<file path="src/rtl/adc_spi_responder.sv">
// SPI responder for the 2-channel 12-bit ADC bus. It decodes the master's command frame and
// shifts back the selected result, or the pseudo-differential result, on adc_data_out.
module adc_spi_responder #(
  parameter int SYNC_STAGES = 2  // minimum 2
) (
  input  logic        clk,
  input  logic        rst,
  input  logic        adc_cs_n,
  input  logic        adc_sclk,
  input  logic        adc_din,
  input  logic [11:0] ch0_value,
  input  logic [11:0] ch1_value,
  output logic        adc_data_out,
  output logic        frame_done,
  output logic        frame_error,
  output logic        last_channel,
  output logic [7:0]  frame_count
);

  typedef enum logic [2:0] {
    ST_IDLE,
    ST_START,
    ST_CMD,
    ST_NULL,
    ST_DATA_MSB,
    ST_DATA_LSB,
    ST_TAIL
  } state_t;

  // Each synchronizer stage holds {din, sclk, cs_n}.
  logic [SYNC_STAGES-1:0][2:0] sync_q;
  logic cs_s, sclk_s, din_s;

  logic cs_prev_q, sclk_prev_q;
  logic cs_rise_q, cs_fall_q, sclk_rise_q, sclk_fall_q;
  logic din_q;

  state_t      state_q, state_d;
  logic [1:0]  cmd_cnt_q, cmd_cnt_d;
  logic        sgl_q, sgl_d;
  logic        odd_q, odd_d;
  logic        msbf_q, msbf_d;
  logic [11:0] sample_q, sample_d;
  logic [3:0]  idx_q, idx_d;
  logic        data_out_q, data_out_d;
  logic        frame_done_q, frame_done_d;
  logic        frame_error_q, frame_error_d;
  logic        last_channel_q, last_channel_d;
  logic [7:0]  frame_count_q, frame_count_d;

  logic [12:0] diff01, diff10;
  logic [11:0] sel_sample;
  logic        complete;

  always_ff @(posedge clk or posedge rst) begin
    if (rst) begin
      sync_q <= {SYNC_STAGES{3'b001}};
    end else begin
      sync_q <= {sync_q[SYNC_STAGES-2:0], {adc_din, adc_sclk, adc_cs_n}};
    end
  end

  assign cs_s   = sync_q[SYNC_STAGES-1][0];
  assign sclk_s = sync_q[SYNC_STAGES-1][1];
  assign din_s  = sync_q[SYNC_STAGES-1][2];

  // Edge pulses are registered, so the FSM acts one cycle after the edge is seen.
  always_ff @(posedge clk or posedge rst) begin
    if (rst) begin
      cs_prev_q   <= 1'b1;
      sclk_prev_q <= 1'b0;
      cs_rise_q   <= 1'b0;
      cs_fall_q   <= 1'b0;
      sclk_rise_q <= 1'b0;
      sclk_fall_q <= 1'b0;
      din_q       <= 1'b0;
    end else begin
      cs_prev_q   <= cs_s;
      sclk_prev_q <= sclk_s;
      cs_rise_q   <= cs_s & ~cs_prev_q;
      cs_fall_q   <= ~cs_s & cs_prev_q;
      sclk_rise_q <= sclk_s & ~sclk_prev_q;
      sclk_fall_q <= ~sclk_s & sclk_prev_q;
      din_q       <= din_s;
    end
  end

  // The borrow bit of each 13-bit difference tells whether the subtraction would go negative.
  always_comb begin
    diff01 = {1'b0, ch0_value} - {1'b0, ch1_value};
    diff10 = {1'b0, ch1_value} - {1'b0, ch0_value};
    sel_sample = 12'd0;
    if (sgl_q) begin
      sel_sample = odd_q ? ch1_value : ch0_value;
    end else if (!odd_q) begin
      sel_sample = diff01[12] ? 12'd0 : diff01[11:0];
    end else begin
      sel_sample = diff10[12] ? 12'd0 : diff10[11:0];
    end
  end

  always_ff @(posedge clk or posedge rst) begin
    if (rst) begin
      state_q        <= ST_IDLE;
      cmd_cnt_q      <= 2'd0;
      sgl_q          <= 1'b0;
      odd_q          <= 1'b0;
      msbf_q         <= 1'b0;
      sample_q       <= 12'd0;
      idx_q          <= 4'd0;
      data_out_q     <= 1'b0;
      frame_done_q   <= 1'b0;
      frame_error_q  <= 1'b0;
      last_channel_q <= 1'b0;
      frame_count_q  <= 8'd0;
    end else begin
      state_q        <= state_d;
      cmd_cnt_q      <= cmd_cnt_d;
      sgl_q          <= sgl_d;
      odd_q          <= odd_d;
      msbf_q         <= msbf_d;
      sample_q       <= sample_d;
      idx_q          <= idx_d;
      data_out_q     <= data_out_d;
      frame_done_q   <= frame_done_d;
      frame_error_q  <= frame_error_d;
      last_channel_q <= last_channel_d;
      frame_count_q  <= frame_count_d;
    end
  end

  always_comb begin
    state_d        = state_q;
    cmd_cnt_d      = cmd_cnt_q;
    sgl_d          = sgl_q;
    odd_d          = odd_q;
    msbf_d         = msbf_q;
    sample_d       = sample_q;
    idx_d          = idx_q;
    data_out_d     = data_out_q;
    frame_done_d   = 1'b0;
    frame_error_d  = 1'b0;
    last_channel_d = last_channel_q;
    frame_count_d  = frame_count_q;
    complete       = 1'b0;

    // A CS rise takes priority over any sclk edge that is detected in the same cycle.
    if (cs_rise_q) begin
      state_d    = ST_IDLE;
      data_out_d = 1'b0;
      if (state_q inside {ST_CMD, ST_NULL, ST_DATA_MSB, ST_DATA_LSB}) begin
        frame_error_d = 1'b1;
      end
    end else begin
      case (state_q)
        ST_IDLE: begin
          data_out_d = 1'b0;
          if (cs_fall_q) begin
            state_d = ST_START;
          end
        end
        ST_START: begin
          if (sclk_rise_q && din_q) begin
            state_d   = ST_CMD;
            cmd_cnt_d = 2'd0;
          end
        end
        ST_CMD: begin
          if (sclk_rise_q) begin
            cmd_cnt_d = cmd_cnt_q + 2'd1;
            case (cmd_cnt_q)
              2'd0:    sgl_d = din_q;
              2'd1:    odd_d = din_q;
              default: begin
                msbf_d  = din_q;
                state_d = ST_NULL;
              end
            endcase
          end
        end
        ST_NULL: begin
          if (sclk_fall_q) begin
            sample_d   = sel_sample;
            data_out_d = 1'b0;
            idx_d      = 4'd11;
            state_d    = ST_DATA_MSB;
          end
        end
        ST_DATA_MSB: begin
          if (sclk_fall_q) begin
            data_out_d = sample_q[idx_q];
            if (idx_q == 4'd0) begin
              if (msbf_q) begin
                state_d  = ST_TAIL;
                complete = 1'b1;
              end else begin
                state_d = ST_DATA_LSB;
                idx_d   = 4'd1;
              end
            end else begin
              idx_d = idx_q - 4'd1;
            end
          end
        end
        ST_DATA_LSB: begin
          if (sclk_fall_q) begin
            data_out_d = sample_q[idx_q];
            if (idx_q == 4'd11) begin
              state_d  = ST_TAIL;
              complete = 1'b1;
            end else begin
              idx_d = idx_q + 4'd1;
            end
          end
        end
        ST_TAIL: begin
          if (sclk_fall_q) begin
            data_out_d = 1'b0;
          end
        end
        default: begin
          state_d    = ST_IDLE;
          data_out_d = 1'b0;
        end
      endcase
    end

    if (complete) begin
      frame_done_d   = 1'b1;
      frame_count_d  = frame_count_q + 8'd1;
      last_channel_d = odd_q;
    end
  end

  assign adc_data_out = data_out_q;
  assign frame_done   = frame_done_q;
  assign frame_error  = frame_error_q;
  assign last_channel = last_channel_q;
  assign frame_count  = frame_count_q;

endmodule

</file>
<file path="config.mk">
export PLATFORM = asap7
export DESIGN_NAME = adc_spi_responder
export DESIGN_NICKNAME = d
export VERILOG_FILES = /design/src/rtl/adc_spi_responder.sv
export SDC_FILE = /design/constraint.sdc
export NUM_CORES = 1
export LEC_CHECK = 0
export ABC_AREA = 1
export BUFFER_PORTS_ARGS = -buffer_cell BUFx2_ASAP7_75t_R
export CORE_UTILIZATION = 40
export CORNER = BC
export DETAILED_ROUTE_END_ITERATION = 7
export REMOVE_ABC_BUFFERS = 1
export SETUP_SLACK_MARGIN = 30.0
export SYNTH_ARGS = -nofsm -noshare
export SYNTH_HDL_FRONTEND = slang
export SYNTH_SLANG_ARGS = --single-unit
</file>
<file path="constraint.sdc">
# times in ps, capacitances in fF
create_clock -name clk -period 305 [get_ports clk]
set_input_delay 61 -clock clk [delete_from_list [all_inputs] [get_ports clk]]
set_output_delay 61 -clock clk [all_outputs]
set_load 2 [all_outputs]
</file>
==> results by stage, run 1 <==
Outcome:
- The run finished with clean final reports.

Critical path:
- The critical path is of the register to register type.
- On the worst path, the slowest cell contributes a delay of roughly 67 ps.
- The number of buffer and inverter stages on the critical path is 1.
- The critical path's slowest cell is DFFASRHQNx1.
- STA classifies the critical path startpoint as a register.
- The worst path arrival time is just under 300 ps.
- Along the worst path, the maximum fanout reaches 8.
- The signal on the critical path passes through INVx3, NOR2x2, NAND2x1, OR4x1, AOI21x1, AND2x4, AND3x1, OA21x2.
- Among cell families on the critical path, the largest total delay comes from simple AND/OR/NAND/NOR gates.
- STA classifies the critical path endpoint as a register.
- Data on the critical path is required at its endpoint by ~340 ps.

CTS:
- CTS placed an instance of BUFx4 at the clock tree root.
- The count of cells resized by post-cts repair is 0.
- The tree built by TritonCTS fans out to about 50 sinks.
- For this design, the CTS-stage hold fixing added 0 buffers.
- The longest clock path from root to sink contains 2 buffers.
- The clock tree from TritonCTS is built.
- The clock input transition at the sequential cells of the worst setup and hold paths is between 20 and 25 ps.
- The number of buffers inserted during clock tree synthesis is 5.
- The post-CTS setup-driven buffer insertion count is 0.
- The worst-skew pair later-pin latency is ~46 ps.
- The clock tree synthesis step divided the H-tree into 2 levels.

Job:
- The tool flagged a number of max-cap violations equal to 0.

Global route:
- The total global routing track utilization is 7.25%.
- The via count of the first global-routing pass was between 4,000 and 5,000.
- The largest net degree at the start of global routing is 20.
- The first-pass GRT wire length is between 2000 and 2500 µm.
- After global routing the overflow that remains totals 0.

Drt:
- For this block, the routed nets add up to roughly 1300 µm of wire.
- The initial detailed-routing violation count is 95.
- The first detailed-routing pass ran for 4 iterations.
- In the routed layout, each cell is associated on average with a via count of about 6.5.
- The final antenna-violating net count is 0.
- For this run, design rule violations remaining after detail routing come to 0.
- The length of routed wiring on M2 is ~550 µm.
- The M4 routed wirelength is between 70 and 80 µm.
- Dividing the detail-routed wire length by the instance count gives 1.74 µm.
- In the detailed route, the total length drawn on M3 is 632 µm.
- The via count is about 4,800.

Power and ir drop:
- The leakage power is 39.6 nW.
- The ratio of total power to cell area is 15,300 nW/µm².
- The design draws about 1.2 mW.
- The worst IR drop on VDD is between 0.003 and 0.004 V.

Synthesis:
- The synthesized design spends more area on one cell type than any other, namely DFFASRHQNx1.
- The average instance area after synthesis is 0.121 µm².
- The summed instance area of the synthesized netlist is ~68 µm².
- The post-synthesis share of cell area spent on and, or, nand and nor gates is between 20% and 30%.
- The xor and xnor fraction of the mapped netlist area is about a tenth.
- The proportion of register bits with asynchronous set or reset after synthesis is 100%.
- The share of the synthesized area in the top cell type is between 20% and 30%.
- The total number of yosys warnings is 1.
- In the post-synthesis netlist, the biggest area contributors are DFFASRHQNx1, OAI21x1, NOR2x1.
- The leading register cell type out of synthesis is DFFASRHQNx1.
- Counting flops and latches in the post-synthesis netlist gives slightly below 50.
- The most common cell in the netlist is INVx1.
- Sequential cells were found to cover between 20% and 30% of the synthesized design area.
- The commonest cells after synthesis are INVx1, OAI21x1, NOR2x1.
- After synthesis, the largest family of logic cells by area is compound AO/OA/AOI/OAI gates.
- The post-synthesis compound-gate area fraction is 28.8%.
- The number of library cell types mapped by synthesis is 38.
- The cell count after synthesis came out at 557.
- After Yosys synthesis, full adders, half adders and majority gates account for 0.604% of the synthesized area.

Hold path:
- The worst hold path belongs to the class input pin to register.

Timing:
- After routing, the total negative slack on setup checks comes to 0 ps.
- The worst-case clock skew is around 3.7 ps.
- Measured against its own limit, the worst slew margin works out to about three fifths.
- The post-route minimum period is between 200 and 300 ps.
- The number of max-slew violations in the final report is 0.
- The hold violation count in the final report is 0.
- For the pin with the worst max-slew slack, the measured transition is between 100 and 150 ps.
- The final critical path takes up 83.4% of the cycle.
- Setup repair after global routing left no endpoint under its margin.
- The final count of negative-setup-slack endpoints is 0.
- The highest attainable clock frequency is roughly 3900 MHz.

Layout:
- The fraction of final layout cells sized beyond drive strength 1 is between 20% and 30%.
- At the end of the flow, the number of nets in the layout was between 600 and 700.
- The area overhead of the layout relative to synthesis is 11.3%.
- 0 antenna diodes ended up in the layout.

Floorplanning:
- The core region area is around 160 µm².
- The initial utilization of the core area, before any placement, comes to approximately two fifths.
- The area of the die is 225 µm².
- The row count is 47.
- For this design the top-level I/O count stands at roughly 40.
- The die is ~15 µm tall.
- The x dimension of the die is ~15 µm.

Place:
- The placed wire-length estimate is ~1100 µm.
- Buffers placed on the I/O ports in this run total 40.
- The global placer's final weighted congestion is between 0.5 and 0.6.
cell usage in the layout, fill, tap and decap left out, drive strengths merged, types with 4 or more instances in the layout:
| master | synthesis | layout |
|---|---|---|
| AND3 | 16 | 16 |
| OA21 | 18 | 18 |
| OR2 | 5 | 5 |
| AND2 | 22 | 22 |
| AOI21 | 38 | 38 |
| BUF | 18 | 53 |
| OR4 | 4 | 4 |
| OAI21 | 67 | 67 |
| NAND3 | 7 | 7 |
| INV | 88 | 90 |
| XNOR2 | 12 | 12 |
| AO21 | 51 | 51 |
| NOR2 | 62 | 62 |
| TIEHI | 1 | 49 |
| XOR2 | 28 | 28 |
| NAND2 | 56 | 56 |
| DFFASRHQN | 49 | 49 |
where the power goes:
group	switching [mW]	internal, mW
clock network	0.0904	0.0479
registers	0.0771	0.284
logic	0.369	0.286
total	0.536	0.618
sequential cells by signal, indices dropped and copies added (netlist names), 2 cells and up:
register     flops
sample_q        12
cmd_cnt_q        2
idx_q            4
sync_q           3
state_q          3
frame_count      8
final timing paths:
kind                                              from                    endpoint  slack, ps  depth (start not counted)
worst max register to register  state_q[1]$_DFFE_PP0P_  frame_count[6]$_DFFE_PP0P_         51                          8
max in group asynchronous                          rst     sample_q[8]$_DFFE_PP0P_        198                          3
worst min-delay path                           adc_din         sync_q[2]$_DFF_PP0_         11                          1
worst min register to register     sync_q[0]$_DFF_PP1_              cs_s$_DFF_PP1_         30                          1
worst max-delay path            state_q[1]$_DFFE_PP0P_  frame_count[6]$_DFFE_PP0P_         51                          8
min in group asynchronous                          rst    last_channel$_DFFE_PP0P_         38                          2
final cells by class:
class / count / area, µm²
tie cells: 49 / 2.14
clock buffers: 5 / 0.510
fillers: 906 / 89.2
well taps: 94 / 2.74
multi-input cells: 401 / 43.2
inverters: 88 / 3.92
clock inverters: 3 / 0.510
flip-flops and latches: 49 / 18.6
repair buffers: 48 / 3.62
routing by layer:
| metal | GRT usage [%] | share of wire, % |
|---|---|---|
| M3 | 14.4 | 49 |
| M4 | 1.56 | 5.9 |
| M2 | 17.7 | 42 |
| M6 | 0 | 0 |
| M5 | 1.56 | 2.4 |
| M7 | 0 | 0 |
cell families (layout without fill, tap and decap cells):
kind of cell | count (synthesis) | count (layout)
DFF | 49 | 49
other | 1 | 49
buffers and inverters | 106 | 144
and+or+nand+nor | 178 | 178
xor gates and xnor gates | 40 | 40
adders and majority gates | 2 | 2
AOI/OAI and AO/OA | 181 | 181
through the flow:
stage / util [%] / setup slack, ps / cell area [µm²] / cells / hold slack [ps]
3_3_place_gp: 45.1 / 32.6 / 74.2 / 729 / 31.0
5_1_grt: 45.7 / 41.1 / 75.2 / 737 / 8.91
6_report: 45.7 / 50.6 / 75.2 / 737 / 10.8
3_5_place_dp: 45.1 / 28.2 / 74.2 / 729 / 31.3
2_1_floorplan: - / 52.6 / 67.8 / 587 / 30.8
4_1_cts: 45.7 / 53.0 / 75.2 / 737 / 10.5
(Power assumes the default switching activity.)
==> inputs of run 2 (changes only) <==
==> constraint.sdc (replaced) <==
# times in ps, capacitances in fF
create_clock -name clk -period 250 [get_ports clk]
set_input_delay 50 -clock clk [delete_from_list [all_inputs] [get_ports clk]]
set_output_delay 50 -clock clk [all_outputs]
set_load 2 [all_outputs]
==> results by stage, run 2 (synthesized netlist as in run 1, its figures left out) <==
Outcome:
- Outcome: complete, no violations (unchanged).

Hold path:
- The worst hold path stage count is 1 (unchanged).
- The sink of the worst hold path is sync_q[0]$_DFF_PP1_ (was sync_q[2]$_DFF_PP0_).
- The class of the worst hold path is input pin to register (unchanged).
- The startpoint of the worst hold path is adc_cs_n (was adc_din).

CTS:
- The clock tree from TritonCTS is built (unchanged).
- The clock input transition at the sequential cells of the worst setup and hold paths was 21 ps (was 24 ps).
- The clock root buffer is BUFx4 (unchanged).
- The number of buffers inserted during clock tree synthesis was 5 (unchanged).
- The H-tree depth reported by CTS is 2 (unchanged).
- The CTS sink count is 49 (unchanged).
- The clock tree buffer depth is 2 (unchanged).
- The worst-skew pair later-pin latency is 45 ps (was 46 ps).

Critical path:
- The cell count of the worst reg-to-reg path came to 8 (unchanged).
- The maximum fanout count along the critical path was 6 (was 8).
- The kind of capture point of the worst setup path is a register (unchanged).
- The required time reported for the critical path endpoint came to 283 ps (was 339 ps).
- The endpoint of the lowest-slack register-to-register path is idx_q[3]$_DFFE_PP0P_ (was frame_count[6]$_DFFE_PP0P_).
- The type of the worst setup path is register to register (unchanged).
- The startpoint of the most critical register-to-register path is state_q[2]$_DFFE_PP0P_ (was state_q[1]$_DFFE_PP0P_).
- The launching element type of the critical path is a register (unchanged).
- The setup slack on the worst flop-to-flop path is 35 ps (was 51 ps).
- The worst path arrival time was 248 ps (was 288 ps).

Floorplanning:
- The number of primary I/O pins is 41 (unchanged).
- The vertical die dimension is 15.0 µm (unchanged).
- The x dimension of the die is 15.0 µm (unchanged).
- The area of the die came to 225 µm² (unchanged).
- The core region area is 164 µm² (unchanged).
- The row count is 47 (unchanged).
- The initial core utilization was 41.1% (unchanged).

Layout:
- The final design area excluding fillers is 77.9 µm² (was 75.2 µm²).
- The post-layout net count came to 702 (was 673).
- The fraction of final layout cells sized beyond drive strength 1 is 27.5% (was 23.3%).
- The leading cell type in the layout, fill and taps excluded was INVx1 (unchanged).
- The share of the core filled with cells is 47.4% (was 45.7%).
- The area overhead of the layout relative to synthesis is 15.4% (was 11.3%).
- Most frequent cells in the layout: INVx1, OAI21x1, NOR2x1 (unchanged).
- The number of standard cells in the final layout excluding fillers is 766 (was 737).
- The total inserted antenna cells came to 0 (unchanged).
- The flip-flop count of the largest register, all copies and words added is 12 (unchanged).
- The largest register by flop count is sample_q (unchanged).

Timing:
- The number of max-slew violations in the final report is 0 (unchanged).
- The hold violation count in the final report is 0 (unchanged).
- The final count of negative-setup-slack endpoints is 0 (unchanged).
- The post-route minimum period was 215 ps (was 254 ps).
- The slew of the pin with the lowest slew margin was 116 ps (was 126 ps).
- The final critical-path setup slack is 35.0 ps (was 50.6 ps).
- The headroom to the max-slew limit is 63.8% (was 60.5%).
- The accumulated negative setup slack is 0 ps (unchanged).
- The worst-case clock skew is 2.64 ps (was 3.66 ps).
- The highest attainable clock frequency is 4650 MHz (was 3930 MHz).
- The share of the clock period used by the worst path came to 86.0% (was 83.4%).
- RSZ-0062 raised after global routing: yes (was no).

Power and ir drop:
- The net switching power is 0.666 mW (was 0.536 mW).
- The combinational share of power is 59.9% (was 56.8%).
- The clock share of power came to 11.5% (was 12.0%).
- The internal portion of total power came to 0.812 mW (was 0.618 mW).
- The register share of total power is 28.6% (was 31.3%).
- The leakage power came to 42.6 nW (was 39.6 nW).
- The fraction of power spent switching nets is 45.1% (was 46.5%).
- The worst IR drop on VDD came to 0.00455 V (was 0.00356 V).
- The ratio of total power to cell area is 19,000 nW/µm² (was 15,300 nW/µm²).

Global route:
- The via count of the first global-routing pass is 4,577 (was 4,412).
- The total global routing track utilization is 7.57% (was 7.25%).
- The largest net degree at the start of global routing is 34 (was 20).
- The first-pass GRT wire length is 2210 µm (was 2150 µm).
- The global-route congestion overflow total is 0 (unchanged).

Place:
- The number of port buffers is 40 (unchanged).
- The cell count after placement was 748 (was 729).
- The placed wire-length estimate is 1120 µm (was 1100 µm).
- The setup slack after placement came to 11.2 ps (was 28.2 ps).
- The post-placement cell area is 76.0 µm² (was 74.2 µm²).
- The global placer's final weighted congestion came to 0.579 (was 0.578).

Drt:
- The via count is 4,978 (was 4,774).
- The number of optimization iterations in the first detailed-route pass is 4 (unchanged).
- The final antenna-violating net count is 0 (unchanged).
- The average via count per standard cell is 6.50 (was 6.48).
- The DRC violation count after routing is 0 (unchanged).
- The initial detailed-routing violation count was 74 (was 95).
- The detailed-route wire length per cell is 1.74 µm (about the same).
- The total wirelength of the detailed-routed design is 1340 µm (was 1280 µm).

Job:
- The total of max-cap violations was 0 (unchanged).
-- run 2: what timing repair did --
action | CTS | global route
hold buffers | 0 | 2
pin swaps | 3 | 0
resized for setup | 3 | 3
setup buffers | 6 | 2
setup endpoints to repair | 7 | 15
hold endpoints to repair | 0 | 2
-- run 2: power by group through the flow --
stage / logic (mW) / clock network, mW / registers (mW)
after floorplan: 0.676 / 0 / 0.459
after global placement: 0.845 / 0 / 0.432
after detailed placement: 0.849 / 0 / 0.434
after CTS: 0.878 / 0.174 / 0.424
after global routing: 0.926 / 0.183 / 0.429
final: 0.885 / 0.170 / 0.423
-- run 2: critical path: stages, from the launching register on --
cell and delay, ps:
DFFASRHQNx1 55, BUFx3 21, AND3x1 22, AO21x1 18, AND2x2 17, AND3x1 27, NAND2x2 15, AO21x1 21
OAI21x1 6
-- run 2: cell type report --
| cell class | instances | area (µm²) |
|---|---|---|
| clock buffers | 6 | 0.685 |
| repair buffers | 77 | 6.30 |
| well taps | 94 | 2.74 |
| clock inverters | 2 | 0.160 |
| fillers | 864 | 86.5 |
| tie cells | 49 | 2.14 |
| inverters | 88 | 3.97 |
| multi-input cells | 401 | 43.4 |
| flip-flops and latches | 49 | 18.6 |
-- run 2: worst max-delay path by stage --
stage	slack, ps	from	end
6_report	35	state_q[2]$_DFFE_PP0P_	idx_q[3]$_DFFE_PP0P_
5_1_grt	29	state_q[2]$_DFFE_PP0P_	frame_count[6]$_DFFE_PP0P_
4_1_cts	32	state_q[2]$_DFFE_PP0P_	frame_count[6]$_DFFE_PP0P_
3_5_place_dp	11	ch0_value[0]	sample_q[6]$_DFFE_PP0P_
3_3_place_gp	11	ch0_value[0]	sample_q[6]$_DFFE_PP0P_
2_1_floorplan	9	ch0_value[0]	sample_q[0]$_DFFE_PP0P_
-- run 2: per-layer routing --
metal	GRT usage (%)	wire, µm
M7	0	0
M6	0	0
M5	1.91	35
M4	1.61	96
M3	14.9	660
M2	18.3	543
-- run 2: stage by stage --
| step | hold WS (ps) | power (mW) |
|---|---|---|
| 4_1_cts | 0.195 | 1.48 |
| 3_5_place_dp | 31.2 | 1.28 |
| 5_1_grt | 0.499 | 1.54 |
| 2_1_floorplan | 30.8 | 1.13 |
| 6_report | 2.49 | 1.48 |
| 3_3_place_gp | 31.0 | 1.28 |
==> inputs of run 3 (changes only) <==
==> constraint.sdc (replaced) <==
# times in ps, capacitances in fF
create_clock -name clk -period 265 [get_ports clk]
set_input_delay 53 -clock clk [delete_from_list [all_inputs] [get_ports clk]]
set_output_delay 53 -clock clk [all_outputs]
set_load 2 [all_outputs]
==> results by stage, run 3 (synthesized netlist as in run 1, its figures left out) <==
Timing:
- RSZ-0062 raised after global routing: no (was yes).
- The share of the clock period used by the worst path is 84.8% (was 86.0%).
- The final critical-path setup slack is 40.3 ps (was 35.0 ps).
- The accumulated negative setup slack came to 0 ps (unchanged).
- The slew of the pin with the lowest slew margin is 112 ps (was 116 ps).
- The number of max-slew violations in the final report is 0 (unchanged).
- The headroom to the max-slew limit is 65.1% (was 63.8%).
- The highest attainable clock frequency is 4450 MHz (was 4650 MHz).
- The final count of negative-setup-slack endpoints is 0 (unchanged).
- The post-route minimum period is 225 ps (was 215 ps).
- The hold violation count in the final report is 0 (unchanged).
- The worst-case clock skew was 3.14 ps (was 2.64 ps).

Critical path:
- The kind of capture point of the worst setup path is a register (unchanged).
- The maximum fanout count along the critical path is 7 (was 6).
- The required time reported for the critical path endpoint is 297 ps (was 283 ps).
- The launching element type of the critical path is a register (unchanged).
- The worst path arrival time is 256 ps (was 248 ps).
- The startpoint of the worst setup timing path was state_q[1]$_DFFE_PP0P_ (was state_q[2]$_DFFE_PP0P_).
- The type of the worst setup path is register to register (unchanged).
- The startpoint of the most critical register-to-register path is state_q[1]$_DFFE_PP0P_ (was state_q[2]$_DFFE_PP0P_).

Place:
- The placed wire-length estimate is 1070 µm (was 1120 µm).
- The global placer's final weighted congestion is 0.576 (was 0.579).
- The cell count after placement came to 735 (was 748).
- The setup slack after placement is 12.4 ps (was 11.2 ps).
- The number of port buffers was 40 (unchanged).

CTS:
- The clock input transition at the sequential cells of the worst setup and hold paths came to 21 ps (about the same).
- The clock root buffer is BUFx4 (unchanged).
- The clock tree buffer depth was 2 (unchanged).
- The clock tree from TritonCTS is built (unchanged).
- The CTS sink count is 49 (unchanged).
- The worst-skew pair later-pin latency is 44 ps (was 45 ps).
- The H-tree depth reported by CTS is 2 (unchanged).
- The total of hold buffers inserted after clock tree synthesis came to 0 (unchanged).
- The number of buffers inserted during clock tree synthesis is 5 (unchanged).

Drt:
- The initial detailed-routing violation count is 99 (was 74).
- The DRC violation count after routing is 0 (unchanged).
- The number of optimization iterations in the first detailed-route pass was 3 (was 4).
- The average via count per standard cell is 6.40 (was 6.50).
- The final antenna-violating net count was 0 (unchanged).
- The total wirelength of the detailed-routed design is 1260 µm (was 1340 µm).
- The length of routed wiring on M2 is 535 µm (was 543 µm).
- The detailed-route wire length per cell is 1.70 µm (was 1.74 µm).
- The via count came to 4,767 (was 4,978).
- The M4 routed wirelength was 74 µm (was 96 µm).
- The routed length on M3 was 622 µm (was 660 µm).

Layout:
- The fraction of final layout cells sized beyond drive strength 1 came to 24.4% (was 27.5%).
- The flip-flop count of the largest register, all copies and words added is 12 (unchanged).
- The largest register by flop count is sample_q (unchanged).
- The leading cell type in the layout, fill and taps excluded is INVx1 (unchanged).
- The post-layout net count is 681 (was 702).
- The area overhead of the layout relative to synthesis is 12.5% (was 15.4%).
- The number of standard cells in the final layout excluding fillers is 745 (was 766).
- Most frequent cells in the layout: INVx1, OAI21x1, NOR2x1 (unchanged).
- The total inserted antenna cells is 0 (unchanged).

Floorplanning:
- The row count is 47 (unchanged).
- The vertical die dimension is 15.0 µm (unchanged).
- The area of the die was 225 µm² (unchanged).
- The number of primary I/O pins is 41 (unchanged).
- The core region area came to 164 µm² (unchanged).
- The initial core utilization is 41.1% (unchanged).
- The x dimension of the die is 15.0 µm (unchanged).

Power and ir drop:
- The ratio of total power to cell area came to 17,900 nW/µm² (was 19,000 nW/µm²).
- The worst IR drop on VDD came to 0.00425 V (was 0.00455 V).
- The leakage power came to 40.7 nW (was 42.6 nW).

Global route:
- The largest net degree at the start of global routing is 34 (unchanged).
- The via count of the first global-routing pass is 4,438 (was 4,577).
- The total global routing track utilization is 7.28% (was 7.57%).
- The first-pass GRT wire length was 2160 µm (was 2210 µm).
- The global-route congestion overflow total is 0 (unchanged).

Hold path:
- The class of the worst hold path is input pin to register (unchanged).
- The startpoint of the worst hold path is adc_cs_n (unchanged).

Job:
- The total of max-cap violations was 0 (unchanged).

Outcome:
- Outcome: complete, no violations (unchanged).
-- run 3: layout make-up --
class / instances / area, µm²
Fill cell: 900 / 88.5
Multi-Input combinational cell: 401 / 43.2
Sequential cell: 49 / 18.6
Timing Repair Buffer: 56 / 4.37
Inverter: 88 / 3.94
Tap cell: 94 / 2.74
Tie cell: 49 / 2.14
Clock buffer: 7 / 0.919
Clock inverter: 1 / 0.102
-- run 3: metal layers --
metal,share of wire (%),GRT usage [%]
M3,49,14.2
M5,2.5,1.60
M4,5.9,1.45
M7,0,0
M6,0,0
M2,42,18.1
-- run 3: worst paths after layout --
path | end | slack, ps | depth (start not counted)
max | frame_count[6]$_DFFE_PP0P_ | 40 | 8
min | sync_q[0]$_DFF_PP1_ | 6 | 1
max reg2reg | frame_count[6]$_DFFE_PP0P_ | 40 | 8
min reg2reg | sclk_s$_DFF_PP0_ | 30 | 1
max in group asynchronous | idx_q[0]$_DFFE_PP0P_ | 168 | 3
min in group asynchronous | sync_q[1]$_DFF_PP0_ | 32 | 2
-- run 3: critical path: stages, from the launching register on --
cell	delay, ps
DFFASRHQNx1	51
INVx3	14
NOR2x2	14
NAND2x1	15
OR4x1	31
AOI21x1	22
AND2x4	21
AND3x1	22
OA21x2	18
-- run 3: metrics by stage --
stage / area (µm²) / hold slack, ps / utilization [%] / power, mW
6_report: 76.0 / 5.69 / 46.2 / 1.36
5_1_grt: 76.0 / 3.10 / 46.2 / 1.42
4_1_cts: 75.8 / 4.35 / 46.1 / 1.37
3_5_place_dp: 74.8 / 31.6 / 45.5 / 1.19
3_3_place_gp: 74.8 / 31.0 / 45.5 / 1.18
2_1_floorplan: 67.8 / 30.8 / - / 1.07
-- run 3: timing repair --
| item | in CTS | in global routing |
|---|---|---|
| setup buffers | 0 | 2 |
| setup endpoints to repair | 0 | 3 |
| resized for setup | 0 | 1 |
-- run 3: where the power goes --
group / switching, mW / total (mW) / internal, mW
clock: 0.0925 / 0.183 / 0.0910
combinational: 0.441 / 0.779 / 0.338
sequential: 0.0734 / 0.400 / 0.327
